--- src/rtl/step_sequencer_pkg.sv ---
// Shared types and sizing constants for the step sequencer.
package step_sequencer_pkg;

  typedef enum logic [0:0] {
    IDLE = 1'b0,
    RUN  = 1'b1
  } state_e;

  localparam int IDX_W     = 4;
  localparam int MAX_STEPS = 16;

endpackage

--- src/rtl/step_sequencer_edge_detect.sv ---
// Tick-qualified rising-edge detector for the manual step button.
// Only compiled when STEP_SEQUENCER_SINGLE_STEP_EN is defined.
`ifdef STEP_SEQUENCER_SINGLE_STEP_EN
module step_edge_detect (
  input  logic clk,
  input  logic rst,
  input  logic tick,
  input  logic din,
  output logic rise
);

  logic din_q;
  logic din_d;

  // The previous level only moves on a tick, so a press that starts between ticks is caught on the next tick.
  always_comb begin
    din_d = din_q;
    if (tick) din_d = din;
  end

  always_ff @(posedge clk) begin
    if (rst) din_q <= 1'b0;
    else     din_q <= din_d;
  end

  assign rise = tick & din & ~din_q;

endmodule
`endif

--- src/rtl/step_sequencer.sv ---
// One-hot timing-step generator for a control unit (T1..Tn per instruction cycle).
// Optional single-step mode: define STEP_SEQUENCER_SINGLE_STEP_EN.
module step_sequencer
  import step_sequencer_pkg::*;
#(
  parameter int NrOfSteps = 10
) (
  input  logic                 Clock,
  input  logic                 Reset,
  input  logic                 Tick,
  input  logic                 Run,
  input  logic                 Halt,
  input  logic [IDX_W-1:0]     Last_Step,
  output logic [NrOfSteps-1:0] Step,
  output logic [IDX_W-1:0]     Step_Index,
  output logic                 Busy,
  output logic                 Cycle_Done
`ifdef STEP_SEQUENCER_SINGLE_STEP_EN
  ,
  input  logic                 Single_Mode,
  input  logic                 Step_Button
`endif
);

  localparam logic [IDX_W-1:0]     LAST_MAX   = IDX_W'(NrOfSteps - 1);
  localparam logic [NrOfSteps-1:0] STEP_FIRST = NrOfSteps'(1);

  state_e                 state_q, state_d;
  logic [NrOfSteps-1:0]   step_q, step_d;
  logic [IDX_W-1:0]       index_q, index_d;
  logic                   cycle_done_q, cycle_done_d;
  logic                   halt_pend_q, halt_pend_d;
  logic [IDX_W-1:0]       last_eff;
  logic                   advance;

`ifdef STEP_SEQUENCER_SINGLE_STEP_EN
  logic button_rise;

  step_edge_detect u_edge_detect (
    .clk  (Clock),
    .rst  (Reset),
    .tick (Tick),
    .din  (Step_Button),
    .rise (button_rise)
  );

  assign advance = Single_Mode ? button_rise : Tick;
`else
  assign advance = Tick;
`endif

  assign last_eff = (Last_Step > LAST_MAX) ? LAST_MAX : Last_Step;

  // An index at or past the effective last step ends the cycle, so lowering Last_Step mid-cycle ends it early.
  always_comb begin
    state_d      = state_q;
    step_d       = step_q;
    index_d      = index_q;
    cycle_done_d = 1'b0;
    halt_pend_d  = halt_pend_q;
    case (state_q)
      IDLE: begin
        halt_pend_d = 1'b0;
        if (advance && Run && !Halt) begin
          state_d = RUN;
          step_d  = STEP_FIRST;
          index_d = '0;
        end
      end
      RUN: begin
        if (Halt) halt_pend_d = 1'b1;
        if (advance) begin
          if (index_q >= last_eff) begin
            cycle_done_d = 1'b1;
            if (Halt || halt_pend_q) begin
              state_d     = IDLE;
              step_d      = '0;
              index_d     = '0;
              halt_pend_d = 1'b0;
            end else begin
              step_d  = STEP_FIRST;
              index_d = '0;
            end
          end else begin
            step_d  = step_q << 1;
            index_d = index_q + IDX_W'(1);
          end
        end
      end
      default: begin
        state_d = IDLE;
        step_d  = '0;
        index_d = '0;
      end
    endcase
  end

  always_ff @(posedge Clock) begin
    if (Reset) begin
      state_q      <= IDLE;
      step_q       <= '0;
      index_q      <= '0;
      cycle_done_q <= 1'b0;
      halt_pend_q  <= 1'b0;
    end else begin
      state_q      <= state_d;
      step_q       <= step_d;
      index_q      <= index_d;
      cycle_done_q <= cycle_done_d;
      halt_pend_q  <= halt_pend_d;
    end
  end

  assign Step       = step_q;
  assign Step_Index = index_q;
  assign Busy       = (state_q == RUN);
  assign Cycle_Done = cycle_done_q;

endmodule

--- config.mk ---
export PLATFORM = ihp-sg13g2
export DESIGN_NAME = step_sequencer
export DESIGN_NICKNAME = d
export VERILOG_FILES = /design/src/rtl/step_sequencer_pkg.sv /design/src/rtl/step_sequencer_edge_detect.sv /design/src/rtl/step_sequencer.sv
export SDC_FILE = /design/constraint.sdc
export NUM_CORES = 1
export LEC_CHECK = 0
export BUFFER_PORTS_ARGS = -buffer_cell sg13g2_buf_2
export CORE_MARGIN = 20
export CORE_UTILIZATION = 40
export DETAILED_ROUTE_END_ITERATION = 7
export HOLD_SLACK_MARGIN = 0.12
export PLACE_DENSITY = 0.65
export SLEW_MARGIN = 20
export SYNTH_ARGS = -nofsm -noshare
export SYNTH_HDL_FRONTEND = slang
export SYNTH_HIERARCHICAL = 1
export SYNTH_SLANG_ARGS = --single-unit
--- constraint.sdc ---
create_clock -name Clock -period 0.9 [get_ports Clock]
set_input_delay 0.09 -clock Clock [delete_from_list [all_inputs] [get_ports Clock]]
set_output_delay 0.09 -clock Clock [all_outputs]
set_load 0.05 [all_outputs]
======== Word level (Yosys, flattened, before mapping) ========
Index checks and enable logic that the tools add are counted.
operators by class
  reduce and logical (&&, ||, !) cells .... 6
  eq/ne operators ......................... 2
  $lt $le $gt $ge ......................... 2
  muxes and demuxes ....................... 21
  add/sub/neg operators ................... 1
  bitwise operators ....................... 2
operators with widths
  cell                 number
  $mux 10              3
  $pmux 10 s2          1
  $mux 4               4
  $mux 1               10
  $pmux 4 s2           1
  $add 4x1->4 const B  1
  $ge 4x4->1           1
  $gt 4x4->1 const B   1
  $ne 2x2->1 const B   2
  $pmux 1 s2           2
  $reduce_or 3->1      1
  $logic_and 1x1->1    2
  $not 1->1            2
  $reduce_and 2->1     1
  $logic_not 1->1      1
  $logic_or 1x1->1     1
storage, ports and cells
  output and inout bits ................... 16
  register bits after elaboration ......... 17
  logic and storage cells ................. 39
  input bits .............................. 9

======== Longest topological paths before layout ========
Gate-level depths: netlist of run 1.
  depth after elaboration ................. 6
  depth in mapped cells ................... 7
  gate-level depth less buffers ........... 5

======== Worst setup path after synthesis of run 1 ========
OpenSTA, ideal clock, no wires.
  path type ............................... flip-flop to flip-flop
  from .................................... register index_q[1], in the netlist Step_Index[1]
  to ...................................... register step_q[2], in the netlist Step[2]
  path slack .............................. -0.216 ns
  setup time .............................. 0.124 ns
  buffers on the path ..................... 1
  arrival time ............................ 0.991 ns
  data required time ...................... 0.776 ns
  stages on the path, launching flop included .. 7
  clock period less this slack ............ 1.116 ns
  cells stage by stage .................... dfrbpq_1 -> nor2_2 -> nand4_1 -> a21oi_2 -> buf_8 -> nand4_1 -> a21oi_1
on the way
  word-level cells in the longest chain between the ends .. 4
RTL lines
  what                    line                   RTL
  start, declared         step_sequencer.sv:30   logic [IDX_W-1:0] index_q, index_d;
  start signal, assigned  step_sequencer.sv:108  index_q <= index_d;
  $ge 4x4->1              step_sequencer.sv:73   if (index_q >= last_eff) begin
  $mux 10                 step_sequencer.sv:73
  $mux 10                 step_sequencer.sv:72   if (advance) begin
  $pmux 10 s2             step_sequencer.sv:61   case (state_q)
  end signal, assigned    step_sequencer.sv:107  step_q <= step_d;
  end, declared           step_sequencer.sv:29   logic [NrOfSteps-1:0] step_q, step_d;
No other way between the ends. The select of a mux whose other input is x is not followed.
A chain may end at the register's enable or synchronous reset.

======== Final worst setup path of run 1 ========
  from .................................... register index_q[2], in the netlist Step_Index[2]
  to ...................................... register step_q[9], in the netlist Step[9]
Same word-level chain as after synthesis.

==> Implementation_results.wiki, run 1 <==
{| class="wikitable"
! Metric !! Value
|-
| Worst setup slack before clock tree synthesis || -122.8 ps
|-
| R2R cell count || 6
|-
| XOR/XNOR Fraction of Synth Area || 0
|-
| Fraction of the cycle the final worst path needs || 1.168
|-
| Post-Synthesis Cell Area || between 1500 and 2000 um^2
|-
| Number of CTS-inserted buffers || 5
|-
| Hold Path Depth || 4
|-
| Violations in the final reports || setup timing
|-
| Number of rows in the core area || 16
|-
| Ratio of cells with drive above 1 in the final layout || 0.2742
|-
| RSZ-0062 raised after global routing || true
|-
| Total congestion overflow after global routing || 0
|-
| Die Width || 106.3 um
|-
| Class of the tightest hold or removal check || primary input to register
|-
| Number of global-route vias before repair || approximately 1.1k
|-
| CTS HTree Levels || 2
|-
| Crit path launch type || register
|-
| Cell taking the most area after synthesis || sg13g2_dfrbpq_1
|-
| Post-synthesis to final-layout area growth || 34.92%
|-
| Number of antenna repair diodes || 0
|-
| Setup_tns || -1660 ps
|-
| Actual slew at the worst max-slew pin || 201.8 ps
|-
| Clock Sink Count || 17
|-
| Die height || about 110 um
|-
| Top library cells by usage in the layout, fill and taps aside || sg13g2_buf_2 (36), sg13g2_buf_1 (25), sg13g2_tiehi (17)
|-
| Global-route wire length before repair || ~6300 um
|-
| Count of endpoints failing hold in the final timing report || 0
|-
| Arrival time reported for the critical path endpoint || between 1000 and 1500 ps
|-
| Power density cells || just over 600 nW/um^2
|-
| Endpoints failing setup || 17
|-
| Launch instance of the worst min-delay path || Tick
|-
| Layout Utilization || 0.5958
|-
| Total global-route track usage || 0.05112
|-
| Violation count after the first detailed-routing iteration || 71
|-
| Quantity of I/O buffers inserted on ports || 24
|-
| Number of instances in the synthesized netlist || ~110
|-
| Worst Setup End Kind || register
|-
| Setup slack on the worst flop-to-flop path || -150 ps
|-
| Launching point of the worst reg2reg path || Step_Index[2]
|-
| Post-synthesis compound-gate area fraction || 0.09711
|-
| Simple-Gate Fraction of Synth Area || 0.3326
|-
| Initial Utilization || 0.4416
|-
| Tap cells || 0
|-
| Worst path setup slack after routing || -150.8 ps
|-
| Clock slew at reported path FFs || around 60 ps
|-
| Initial antenna violation count || 0
|-
| Part of the power in the clock network || 0.207
|-
| CTS tree || built
|-
| Sequential area share after synthesis || 0.4742
|-
| Portion of total power attributed to sequential cells || 0.709
|-
| Via count normalized by instance count || 5.634
|-
| Largest buffer count on any clock path || 2
|-
| Largest family of logic cells by synthesized area || simple AND/OR/NAND/NOR gates
|-
| Hold path endpoint || halt_pend_q
|-
| Average routed wire per standard cell || roughly 20 um
|-
| Post-route DRC || 0
|-
| Leakage || 109.0 nW
|-
| Number of antenna-violating nets in the routed design || 0
|-
| Max rail drop VDD || ~7500 uV
|-
| Total Power || between 1 and 1.5 mW
|-
| Core Box Area || ~4000 um^2
|-
| Max Clock Skew || between 7 and 8 ps
|-
| Largest net degree at the start of global routing || 9
|-
| Post-synthesis mux area share || 0
|-
| Final number of max-transition violations || 0
|-
| Number of maximum-capacitance violations || 0
|-
| Total wirelength of the detailed-routed design || between 3000 and 4000 um
|-
| Highest fanout seen on the critical path || 8
|-
| DIE AREA || 11,290 um^2
|-
| Outcome || finished with violations
|-
| Power spent charging and discharging nets || ~260 uW
|-
| Mean cell area of the mapped netlist || 16.11 um^2
|-
| Via count || between 1k and 1.5k
|-
| Count of pins on the block boundary || 25
|-
| Headroom to the max-slew limit || 0.9195
|-
| Final HPWL from detailed placement || approximately 3000 um
|-
| Internal power || around 1.2 mW
|-
| Count of different cell masters after synthesis || 24
|-
| Min Tclk post-route || ~1100 ps
|-
| Sw Share || 0.1796
|-
| Most common cell after layout, fill and taps aside || sg13g2_buf_2
|-
| Highest Clock Rate || roughly 0.95 GHz
|-
| Worst EP required || about 960 ps
|-
| Detailed-routing iteration count for the pre-antenna-repair pass || 4
|-
| Placer congestion estimate || slightly above 0.5
|-
| Type of the worst setup path || register to register
|-
| Synth top area cells || sg13g2_dfrbpq_1 (47%), sg13g2_nand4_1 (9.3%), sg13g2_nand3_1 (6.7%)
|-
| Synthesis Warnings || 3
|-
| Count of nets after finishing || about 190
|-
| Number of synthesized register bits || 17
|-
| Capture instance of the worst register-to-register path || Step[9]
|-
| Proportion of netlist area held by the largest area contributor || 0.4742
|-
| Root buffer cell || sg13g2_buf_2
|-
| Number of max-fanout violations in the final report || 0
|-
| Clock network latency to the later pin of the worst-skew pair || roughly 190 ps
|-
| Share of power burned in combinational logic || 0.085
|}
cells by family (layout without fill, tap and decap cells):
group                  count (synthesis)  after routing
AOI/OAI and AO/OA                     17             17
buffers and inverters                 12             73
DFF                                   17             17
other                                  1             17
and+or+nand+nor                       62             62
power by group through the flow:
stage | Combinational, mW | Sequential, mW | Clock, mW
6_report | 0.123 | 1.03 | 0.300
5_1_grt | 0.136 | 1.03 | 0.347
4_1_cts | 0.118 | 1.03 | 0.311
3_5_place_dp | 0.113 | 1.05 | 0
3_3_place_gp | 0.109 | 1.05 | 0
2_1_floorplan | 0.0707 | 1.06 | 0
how the worst max path moves through the flow:
stage,slack (ps),start,cells after the start,end
floorplan,-100,Step_Index[2],6,Step[2]
global placement,-120,Step_Index[1],6,Busy
detailed placement,-120,Step_Index[1],6,Busy
CTS,-80,Step_Index[0],7,Busy
global route,-230,Step_Index[2],6,Step[9]
finish,-150,Step_Index[2],6,Step[9]
metal layers:
layer | vias up | wire (um) | global-route usage
Metal1 | 542 | - | -
Metal2 | 472 | 2023 | 0.1331
Metal3 | 34 | 1666 | 0.07834
Metal4 | 0 | 108 | 0
Metal5 | - | 0 | 0
Yosys cell counts (all sizes together):
cell type  instances
dfrbpq            17
nand4             15
a21oi             13
nand2             13
nand3             13
buf                7
nor2               6
inv                5
and2               3
nor4               3
o21ai              3
nand2b             2
nor2b              2
nor3               2
a221oi             1
and4               1
nand3b             1
or3                1
tiehi              1
timing repair:
item	CTS	global route
hold buffers	1	0
gates resized for setup	3	6
setup endpoints to repair	17	17
endpoints found under the hold margin	1	0
pin swaps	20	14
setup buffers	6	4
critical path: stages (launching register included):
cell and delay (ps):
sg13g2_dfrbpq_2 210, sg13g2_nor2_2 50, sg13g2_nand4_1 150, sg13g2_a21oi_2 170, sg13g2_buf_8 120, sg13g2_nand4_1 120, sg13g2_a21oi_1 100
stage by stage:
stage | std cells | hold slack [ps] | area [um^2]
after floorplan | 125 | 197.0 | 1889
after global placement | 168 | 294.3 | 2181
after detailed placement | 168 | 297.6 | 2181
after CTS | 183 | 149.0 | 2321
after global routing | 186 | 160.4 | 2370
final | 186 | 158.2 | 2370
registers in the layout (all words and copies together) (netlist names):
signal	flops
Step	10
Cycle_Done	1
Busy	1
halt_pend_q	1
Step_Index	4
layout make-up:
cell class	instances	area (um^2)
Clock buffer	5	45.36
Clock inverter	3	16.33
Fill cell	233	1608
Inverter	5	32.66
Multi-Input combinational cell	79	762.0
Sequential cell	17	840.1
Tie cell	17	123.4
Timing Repair Buffer	60	549.8
(Power assumes the default switching activity.)
==> inputs of run 2 (changes only) <==
==> constraint.sdc (replaced) <==
create_clock -name Clock -period 0.9 [get_ports Clock]
set_input_delay 0.09 -clock Clock [delete_from_list [all_inputs] [get_ports Clock]]
set_output_delay 0.09 -clock Clock [all_outputs]
set_load 0.01 [all_outputs]
==> run 2 against run 1 <==
  * The run still ends with setup timing unresolved
  * Utilization stayed put
  * Setup slack improved by 38 ps
  * Global-route usage grew 0.21 points
  * Design area unchanged
  * Worst hold slack lost 1.5 ps
  * Clock skew is 1.6 ps higher
  * Die area unchanged
  * Highest routed layer unchanged
==> Implementation_results.wiki, run 2 (synthesis gave the netlist of run 1 again) <==
{| class="wikitable"
! Metric !! Value
|-
| R2R cell count || 7 (was 6)
|-
| Max rail drop VDD || 5668 uV (was 7459 uV)
|-
| DIE AREA || 11,290 um^2 (unchanged)
|-
| Die Width || 106.3 um (unchanged)
|-
| Fraction of the cycle the final worst path needs || 1.125 (was 1.168)
|-
| Violations in the final reports || setup timing (unchanged)
|-
| Via count || 1,030 (was 1,048)
|-
| Launching point of the worst reg2reg path || Step_Index[2] (unchanged)
|-
| Endpoints failing setup || 17 (unchanged)
|-
| Hold Path Depth || 4 (unchanged)
|-
| Fillers || 233 (unchanged)
|-
| Highest Clock Rate || 0.9876 GHz (was 0.9517 GHz)
|-
| Min Tclk post-route || 1013 ps (was 1051 ps)
|-
| Crit path launch type || register (unchanged)
|-
| Final HPWL from detailed placement || 3037 um (was 2936 um)
|-
| Inst Count DP || 165 (was 168)
|-
| Layout Utilization || 0.5958 (unchanged)
|-
| Worst hold slack || 156.8 ps (was 158.2 ps)
|-
| Placer congestion estimate || 0.4892 (was 0.5108)
|-
| Total wirelength of the detailed-routed design || 3936 um (was 3799 um)
|-
| RSZ-0062 raised after global routing || true (unchanged)
|-
| Number of maximum-capacitance violations || 0 (unchanged)
|-
| Total global-route track usage || 0.05320 (was 0.05112)
|-
| Power density cells || 615.2 nW/um^2 (was 613.3 nW/um^2)
|-
| Clock slew at reported path FFs || 60 ps (about the same)
|-
| Hold path endpoint || Busy (was halt_pend_q)
|-
| Actual slew at the worst max-slew pin || 191.0 ps (was 201.8 ps)
|-
| Number of CTS-inserted buffers || 5 (unchanged)
|-
| Average routed wire per standard cell || 21.39 um (was 20.42 um)
|-
| Global-route wire length before repair || 6307 um (was 6300 um)
|-
| Highest fanout seen on the critical path || 4 (was 8)
|-
| Number of global-route vias before repair || 1,027 (was 1,084)
|-
| Final number of max-transition violations || 0 (unchanged)
|-
| Detailed-routing iteration count for the pre-antenna-repair pass || 4 (unchanged)
|-
| Clock network latency to the later pin of the worst-skew pair || 200 ps (was 190 ps)
|-
| Root buffer cell || sg13g2_buf_2 (unchanged)
|-
| Top library cells by usage in the layout, fill and taps aside || sg13g2_buf_2 (33), sg13g2_buf_1 (24), sg13g2_tiehi (17) (was sg13g2_buf_2 (36), sg13g2_buf_1 (25), sg13g2_tiehi (17))
|-
| Most common cell after layout, fill and taps aside || sg13g2_buf_2 (unchanged)
|-
| Critical path buffer and inverter count || 2 (was 1)
|-
| Ratio of cells with drive above 1 in the final layout || 0.2609 (was 0.2742)
|-
| Worst EP required || 980 ps (was 960 ps)
|-
| Cell-by-cell trace of the critical path || nand2b_1 -> nand4_1 -> nand3_1 -> buf_2 -> a21oi_2 -> buf_1 -> nor3_2 (was nor2_2 -> nand4_1 -> a21oi_2 -> buf_8 -> nand4_1 -> a21oi_1)
|-
| Leakage || 110.1 nW (was 109.0 nW)
|-
| Capture instance of the worst register-to-register path || halt_pend_q (was Step[9])
|-
| Setup slack on the worst flop-to-flop path || -110 ps (was -150 ps)
|-
| Top Family by Delay on Critical Path || simple AND/OR/NAND/NOR gates (unchanged)
|-
| Number of antenna repair diodes || 0 (unchanged)
|-
| Count of nets after finishing || 192 (was 194)
|-
| Arrival time reported for the critical path endpoint || 1090 ps (was 1110 ps)
|-
| Count of endpoints failing hold in the final timing report || 0 (unchanged)
|-
| Class of the tightest hold or removal check || primary input to register (unchanged)
|-
| Worst Setup End Kind || register (unchanged)
|-
| Largest net degree at the start of global routing || 9 (unchanged)
|-
| Largest buffer count on any clock path || 2 (unchanged)
|-
| Type of the worst setup path || register to register (unchanged)
|-
| Initial Utilization || 0.4416 (unchanged)
|-
| Number of antenna-violating nets in the routed design || 0 (unchanged)
|-
| Post-route DRC || 0 (unchanged)
|-
| Violation count after the first detailed-routing iteration || 77 (was 71)
|-
| Initial antenna violation count || 0 (unchanged)
|-
| CTS HTree Levels || 2 (unchanged)
|-
| Headroom to the max-slew limit || 0.9238 (was 0.9195)
|-
| Worst path setup slack after routing || -112.6 ps (was -150.8 ps)
|-
| Core Box Area || 3977 um^2 (unchanged)
|-
| Outcome || finished with violations (unchanged)
|-
| Launch instance of the worst min-delay path || Halt (was Tick)
|-
| Count of pins on the block boundary || 25 (unchanged)
|-
| Max Clock Skew || 9.164 ps (was 7.528 ps)
|-
| Number of max-fanout violations in the final report || 0 (unchanged)
|-
| Logic depth of the worst setup path including buffers || 7 (was 6)
|-
| CTS tree || built (unchanged)
|-
| Via count normalized by instance count || 5.598 (was 5.634)
|-
| Clock Sink Count || 17 (unchanged)
|-
| Count of placed standard cells in the final layout, fillers left out || 184 (was 186)
|-
| Quantity of I/O buffers inserted on ports || 24 (unchanged)
|-
| Number of rows in the core area || 16 (unchanged)
|-
| Tap cells || 0 (unchanged)
|-
| Die height || 106.3 um (unchanged)
|-
| Max FFs per register || 10 (unchanged)
|-
| Total congestion overflow after global routing || 0 (unchanged)
|-
| Cell with the biggest individual delay on the critical path || sg13g2_dfrbpq_2 (unchanged)
|-
| Slowest cell delay on critical path || 210 ps (about the same)
|-
| Post-synthesis to final-layout area growth || 34.92% (unchanged)
|}
-- run 2: cell count changes in the layout (fill, tap and decap cells not counted), sizes merged --
cell and change:
buf -3, dlygate4sd3 +1
-- run 2: worst max path at each step --
| stage | from | end |
|---|---|---|
| 2_1_floorplan | Step_Index[2] | Step_Index[0] |
| 3_3_place_gp | Last_Step[2] | Busy |
| 3_5_place_dp | Last_Step[2] | Step[4] |
| 4_1_cts | Step_Index[2] | Cycle_Done |
| 5_1_grt | Step_Index[2] | Cycle_Done |
| 6_report | Step_Index[2] | halt_pend_q |
-- run 2: final cells by class --
| class | count | area (um^2) | share of cell area |
|---|---|---|---|
| Clock inverter | 3 | 16.33 | 0.006891 |
| Sequential cell | 17 | 838.3 | 0.3538 |
| Inverter | 5 | 32.66 | 0.01378 |
| Tie cell | 17 | 123.4 | 0.05207 |
| Multi-Input combinational cell | 79 | 767.5 | 0.3239 |
| Clock buffer | 5 | 45.36 | 0.01914 |
| Timing Repair Buffer | 58 | 546.1 | 0.2305 |
-- run 2: layer usage --
| layer | wire length (um) | share of wire | global-route usage | vias to the layer above |
|---|---|---|---|---|
| Metal5 | 0 | 0 | 0 | - |
| Metal1 | - | - | - | 538 |
| Metal4 | 138 | 0.035 | 0 | 0 |
| Metal2 | 2097 | 0.53 | 0.1406 | 464 |
| Metal3 | 1699 | 0.43 | 0.07999 | 28 |
-- run 2: timing repair --
| action | in CTS | in global routing |
|---|---|---|
| endpoints found under the hold margin | 3 | 0 |
| setup buffers | 8 | 1 |
| gates resized for setup | 1 | 3 |
| cloned | 0 | 0 |
| endpoints found under the setup margin | 17 | 17 |
| hold buffers | 2 | 0 |
| pin swaps | 8 | 5 |
-- run 2: power by group --
group	switching [mW]	total (mW)	internal, mW
registers	0.00457	1.03	1.02
logic	0.0691	0.124	0.0547
clock network	0.184	0.305	0.120
total	0.258	1.46	1.20
-- run 2: tightest hold or removal path, cell delays in order --
cell	delay, ps
sg13g2_buf_2	60
sg13g2_nor2b_1	50
sg13g2_nand2_1	50
sg13g2_a221oi_1	60
-- run 2: through the flow --
| stage | total power [mW] | worst slack [ps] | instance area (um^2) | setup TNS (ps) |
|---|---|---|---|---|
| 3_5_place_dp | 1.157 | -109.4 | 2192 | -1003 |
| 4_1_cts | 1.463 | -111.0 | 2348 | -1186 |
| 5_1_grt | 1.515 | -185.5 | 2370 | -2523 |
| 6_report | 1.458 | -112.6 | 2370 | -1249 |
| 2_1_floorplan | 1.118 | 11.07 | 1887 | 0 |
| 3_3_place_gp | 1.155 | -66.47 | 2192 | -458.0 |
==> inputs of run 3 (changes only) <==
--- a/config.mk
+++ b/config.mk
@@ -11,6 +11,7 @@
 export DETAILED_ROUTE_END_ITERATION = 7
 export HOLD_SLACK_MARGIN = 0.12
 export PLACE_DENSITY = 0.65
+export SKIP_CTS_REPAIR_TIMING = 1
 export SLEW_MARGIN = 20
 export SYNTH_ARGS = -nofsm -noshare
 export SYNTH_HDL_FRONTEND = slang
==> run 3 against run 2 <==
  * The flow still finishes with violations (setup timing)
  * Routed wire length is 0.99% lower
  * Die area stayed put
  * Worst hold slack hardly changed
  * Sequential share of layout area is 0.47 points higher
  * Count of clock-buffer cells in the layout stayed put
  * Largest power group unchanged
  * Non-clock buffer count is 2 lower
  * Design area is 1.3% lower
  * Via count is 1.5% lower
  * Critical path depth is 1 lower
  * Cell count is 1.1% lower
==> Implementation_results.wiki, run 3 (synthesis gave the netlist of run 1 again) <==
{| class="wikitable"
! Metric !! Value
|-
| Wire length on Metal4 || 104 um (was 138 um)
|-
| Total congestion overflow after global routing || 0 (unchanged)
|-
| Clock slew at reported path FFs || 60 ps (about the same)
|-
| Number of global-route vias before repair || 985 (was 1,027)
|-
| Average routed wire per standard cell || 21.41 um (was 21.39 um)
|-
| Quantity of I/O buffers inserted on ports || 24 (unchanged)
|-
| Largest buffer count on any clock path || 2 (unchanged)
|-
| Global-route wire length before repair || 6105 um (was 6307 um)
|-
| Count of pins on the block boundary || 25 (unchanged)
|-
| Portion of total power attributed to sequential cells || 0.708 (was 0.706)
|-
| Max Clock Skew || 9.772 ps (was 9.164 ps)
|-
| Total wirelength of the detailed-routed design || 3897 um (was 3936 um)
|-
| Root buffer cell || sg13g2_buf_2 (unchanged)
|-
| Tap cells || 0 (unchanged)
|-
| Count of endpoints failing hold in the final timing report || 0 (unchanged)
|-
| Sw Share || 0.1760 (was 0.1769)
|-
| Most common cell after layout, fill and taps aside || sg13g2_buf_2 (unchanged)
|-
| Initial antenna violation count || 0 (unchanged)
|-
| Clock network latency to the later pin of the worst-skew pair || 200 ps (about the same)
|-
| Final number of max-transition violations || 0 (unchanged)
|-
| Number of antenna-violating nets in the routed design || 0 (unchanged)
|-
| CTS tree || built (unchanged)
|-
| Share of power burned in combinational logic || 0.084 (was 0.085)
|-
| Type of the worst setup path || register to register (unchanged)
|-
| Violations in the final reports || setup timing (unchanged)
|-
| Post-route DRC || 0 (unchanged)
|-
| DIE AREA || 11,290 um^2 (unchanged)
|-
| Final HPWL from detailed placement || 3037 um (unchanged)
|-
| Part of the power in the clock network || 0.209 (about the same)
|-
| Class of the tightest hold or removal check || primary input to register (unchanged)
|-
| Inst Count DP || 165 (unchanged)
|-
| DR WL Metal3 || 1706 um (was 1699 um)
|-
| CTS HTree Levels || 2 (unchanged)
|-
| Leakage || 111.5 nW (was 110.1 nW)
|-
| Clock Sink Count || 17 (unchanged)
|-
| Max rail drop VDD || 5673 uV (was 5668 uV)
|-
| Largest net degree at the start of global routing || 9 (unchanged)
|-
| Outcome || finished with violations (unchanged)
|-
| Core Box Area || 3977 um^2 (unchanged)
|-
| Max FFs per register || 10 (unchanged)
|-
| Total non-filler cell area in the finished layout || 2339 um^2 (was 2370 um^2)
|-
| Total Power || 1.455 mW (was 1.458 mW)
|-
| Via count normalized by instance count || 5.577 (was 5.598)
|-
| Count of nets after finishing || 190 (was 192)
|-
| Ratio of cells with drive above 1 in the final layout || 0.2418 (was 0.2609)
|-
| Number of max-fanout violations in the final report || 0 (unchanged)
|-
| Endpoints failing setup || 17 (unchanged)
|-
| RSZ-0062 raised after global routing || true (unchanged)
|-
| Number of antenna repair diodes || 0 (unchanged)
|-
| Worst path setup slack after routing || -125.4 ps (was -112.6 ps)
|-
| Power spent charging and discharging nets || 256.1 uW (was 257.9 uW)
|-
| Total global-route track usage || 0.05140 (was 0.05320)
|-
| Post-synthesis to final-layout area growth || 33.16% (was 34.92%)
|-
| Worst Setup End Kind || register (unchanged)
|-
| Detailed-routing iteration count for the pre-antenna-repair pass || 4 (unchanged)
|-
| Via count || 1,015 (was 1,030)
|-
| Internal power || 1.198 mW (was 1.200 mW)
|-
| Arrival time reported for the critical path endpoint || 1100 ps (was 1090 ps)
|-
| Die Width || 106.3 um (unchanged)
|-
| Post-route Metal2 wirelength || 2087 um (was 2097 um)
|-
| Initial Utilization || 0.4416 (unchanged)
|-
| Fraction of the cycle the final worst path needs || 1.139 (was 1.125)
|-
| Highest Clock Rate || 0.9752 GHz (was 0.9876 GHz)
|-
| Highest fanout seen on the critical path || 4 (unchanged)
|-
| Number of maximum-capacitance violations || 0 (unchanged)
|-
| Placer congestion estimate || 0.4892 (unchanged)
|-
| Die height || 106.3 um (unchanged)
|-
| Min Tclk post-route || 1025 ps (was 1013 ps)
|-
| Violation count after the first detailed-routing iteration || 62 (was 77)
|-
| Crit path launch type || register (unchanged)
|-
| Number of CTS-inserted buffers || 5 (unchanged)
|-
| Power density cells || 622.0 nW/um^2 (was 615.2 nW/um^2)
|-
| Top library cells by usage in the layout, fill and taps aside || sg13g2_buf_2 (31), sg13g2_buf_1 (24), sg13g2_tiehi (17) (was sg13g2_buf_2 (33), sg13g2_buf_1 (24), sg13g2_tiehi (17))
|-
| Actual slew at the worst max-slew pin || 171.8 ps (was 191.0 ps)
|-
| Headroom to the max-slew limit || 0.9315 (was 0.9238)
|-
| Post-placement cell area || 2192 um^2 (unchanged)
|-
| Count of placed standard cells in the final layout, fillers left out || 182 (was 184)
|-
| Number of rows in the core area || 16 (unchanged)
|-
| Worst EP required || 970 ps (was 980 ps)
|}
run 3: cell count changes in the layout (fill, tap and decap cells not counted):
cell	delta
sg13g2_nor3_1	+1
sg13g2_nor3_2	-1
sg13g2_a21oi_2	-1
sg13g2_a21oi_1	+1
sg13g2_buf_2	-2
run 3: power groups by stage:
stage                     Combinational (mW)  Clock, mW  Sequential, mW
after floorplan                       0.0704          0            1.05
after CTS                              0.111      0.316            1.03
after global placement                 0.108          0            1.05
after detailed placement               0.110          0            1.05
after global routing                   0.135      0.350            1.03
final                                  0.122      0.304            1.03
run 3: layout make-up:
cell class | instances | area [um^2]
Clock buffer | 5 | 45.36
Timing Repair Buffer | 56 | 528.0
Multi-Input combinational cell | 79 | 754.8
Sequential cell | 17 | 838.3
Inverter | 5 | 32.66
Clock inverter | 3 | 16.33
Fill cell | 236 | 1638
Tie cell | 17 | 123.4
run 3: worst paths after layout:
| check | start | end | slack, ps | cells past startpoint |
|---|---|---|---|---|
| max reg2reg | Step_Index[2] | Cycle_Done | -130 | 6 |
| max | Step_Index[2] | Cycle_Done | -130 | 6 |
| min | Halt | Busy | 160 | 4 |
| min reg2reg | Step[6] | Step[6] | 320 | 2 |
run 3: through the flow:
stage	setup slack [ps]	setup TNS, ps	hold WS, ps	utilization
finish	-125.4	-1413	156.4	0.5880
global route	-199.9	-2590	166.2	0.5880
CTS	-127.3	-1424	73.16	0.5666
detailed placement	-109.4	-1003	277.2	0.5511
global placement	-66.47	-458.0	278.7	0.5511
floorplan	11.07	0	197.0	-
run 3: worst max-delay path: stages (launching register included):
cell	delay, ps
sg13g2_dfrbpq_2	210
sg13g2_nand2b_1	80
sg13g2_nand4_1	60
sg13g2_nand3_1	170
sg13g2_buf_2	150
sg13g2_a21oi_2	100
sg13g2_and2_1	120
run 3: layer usage:
metal,global-route usage,share of wire,up-vias
Metal1,-,-,535
Metal2,0.1344,0.54,454
Metal3,0.07834,0.44,26
Metal4,0,0.027,0
Metal5,0,0,-
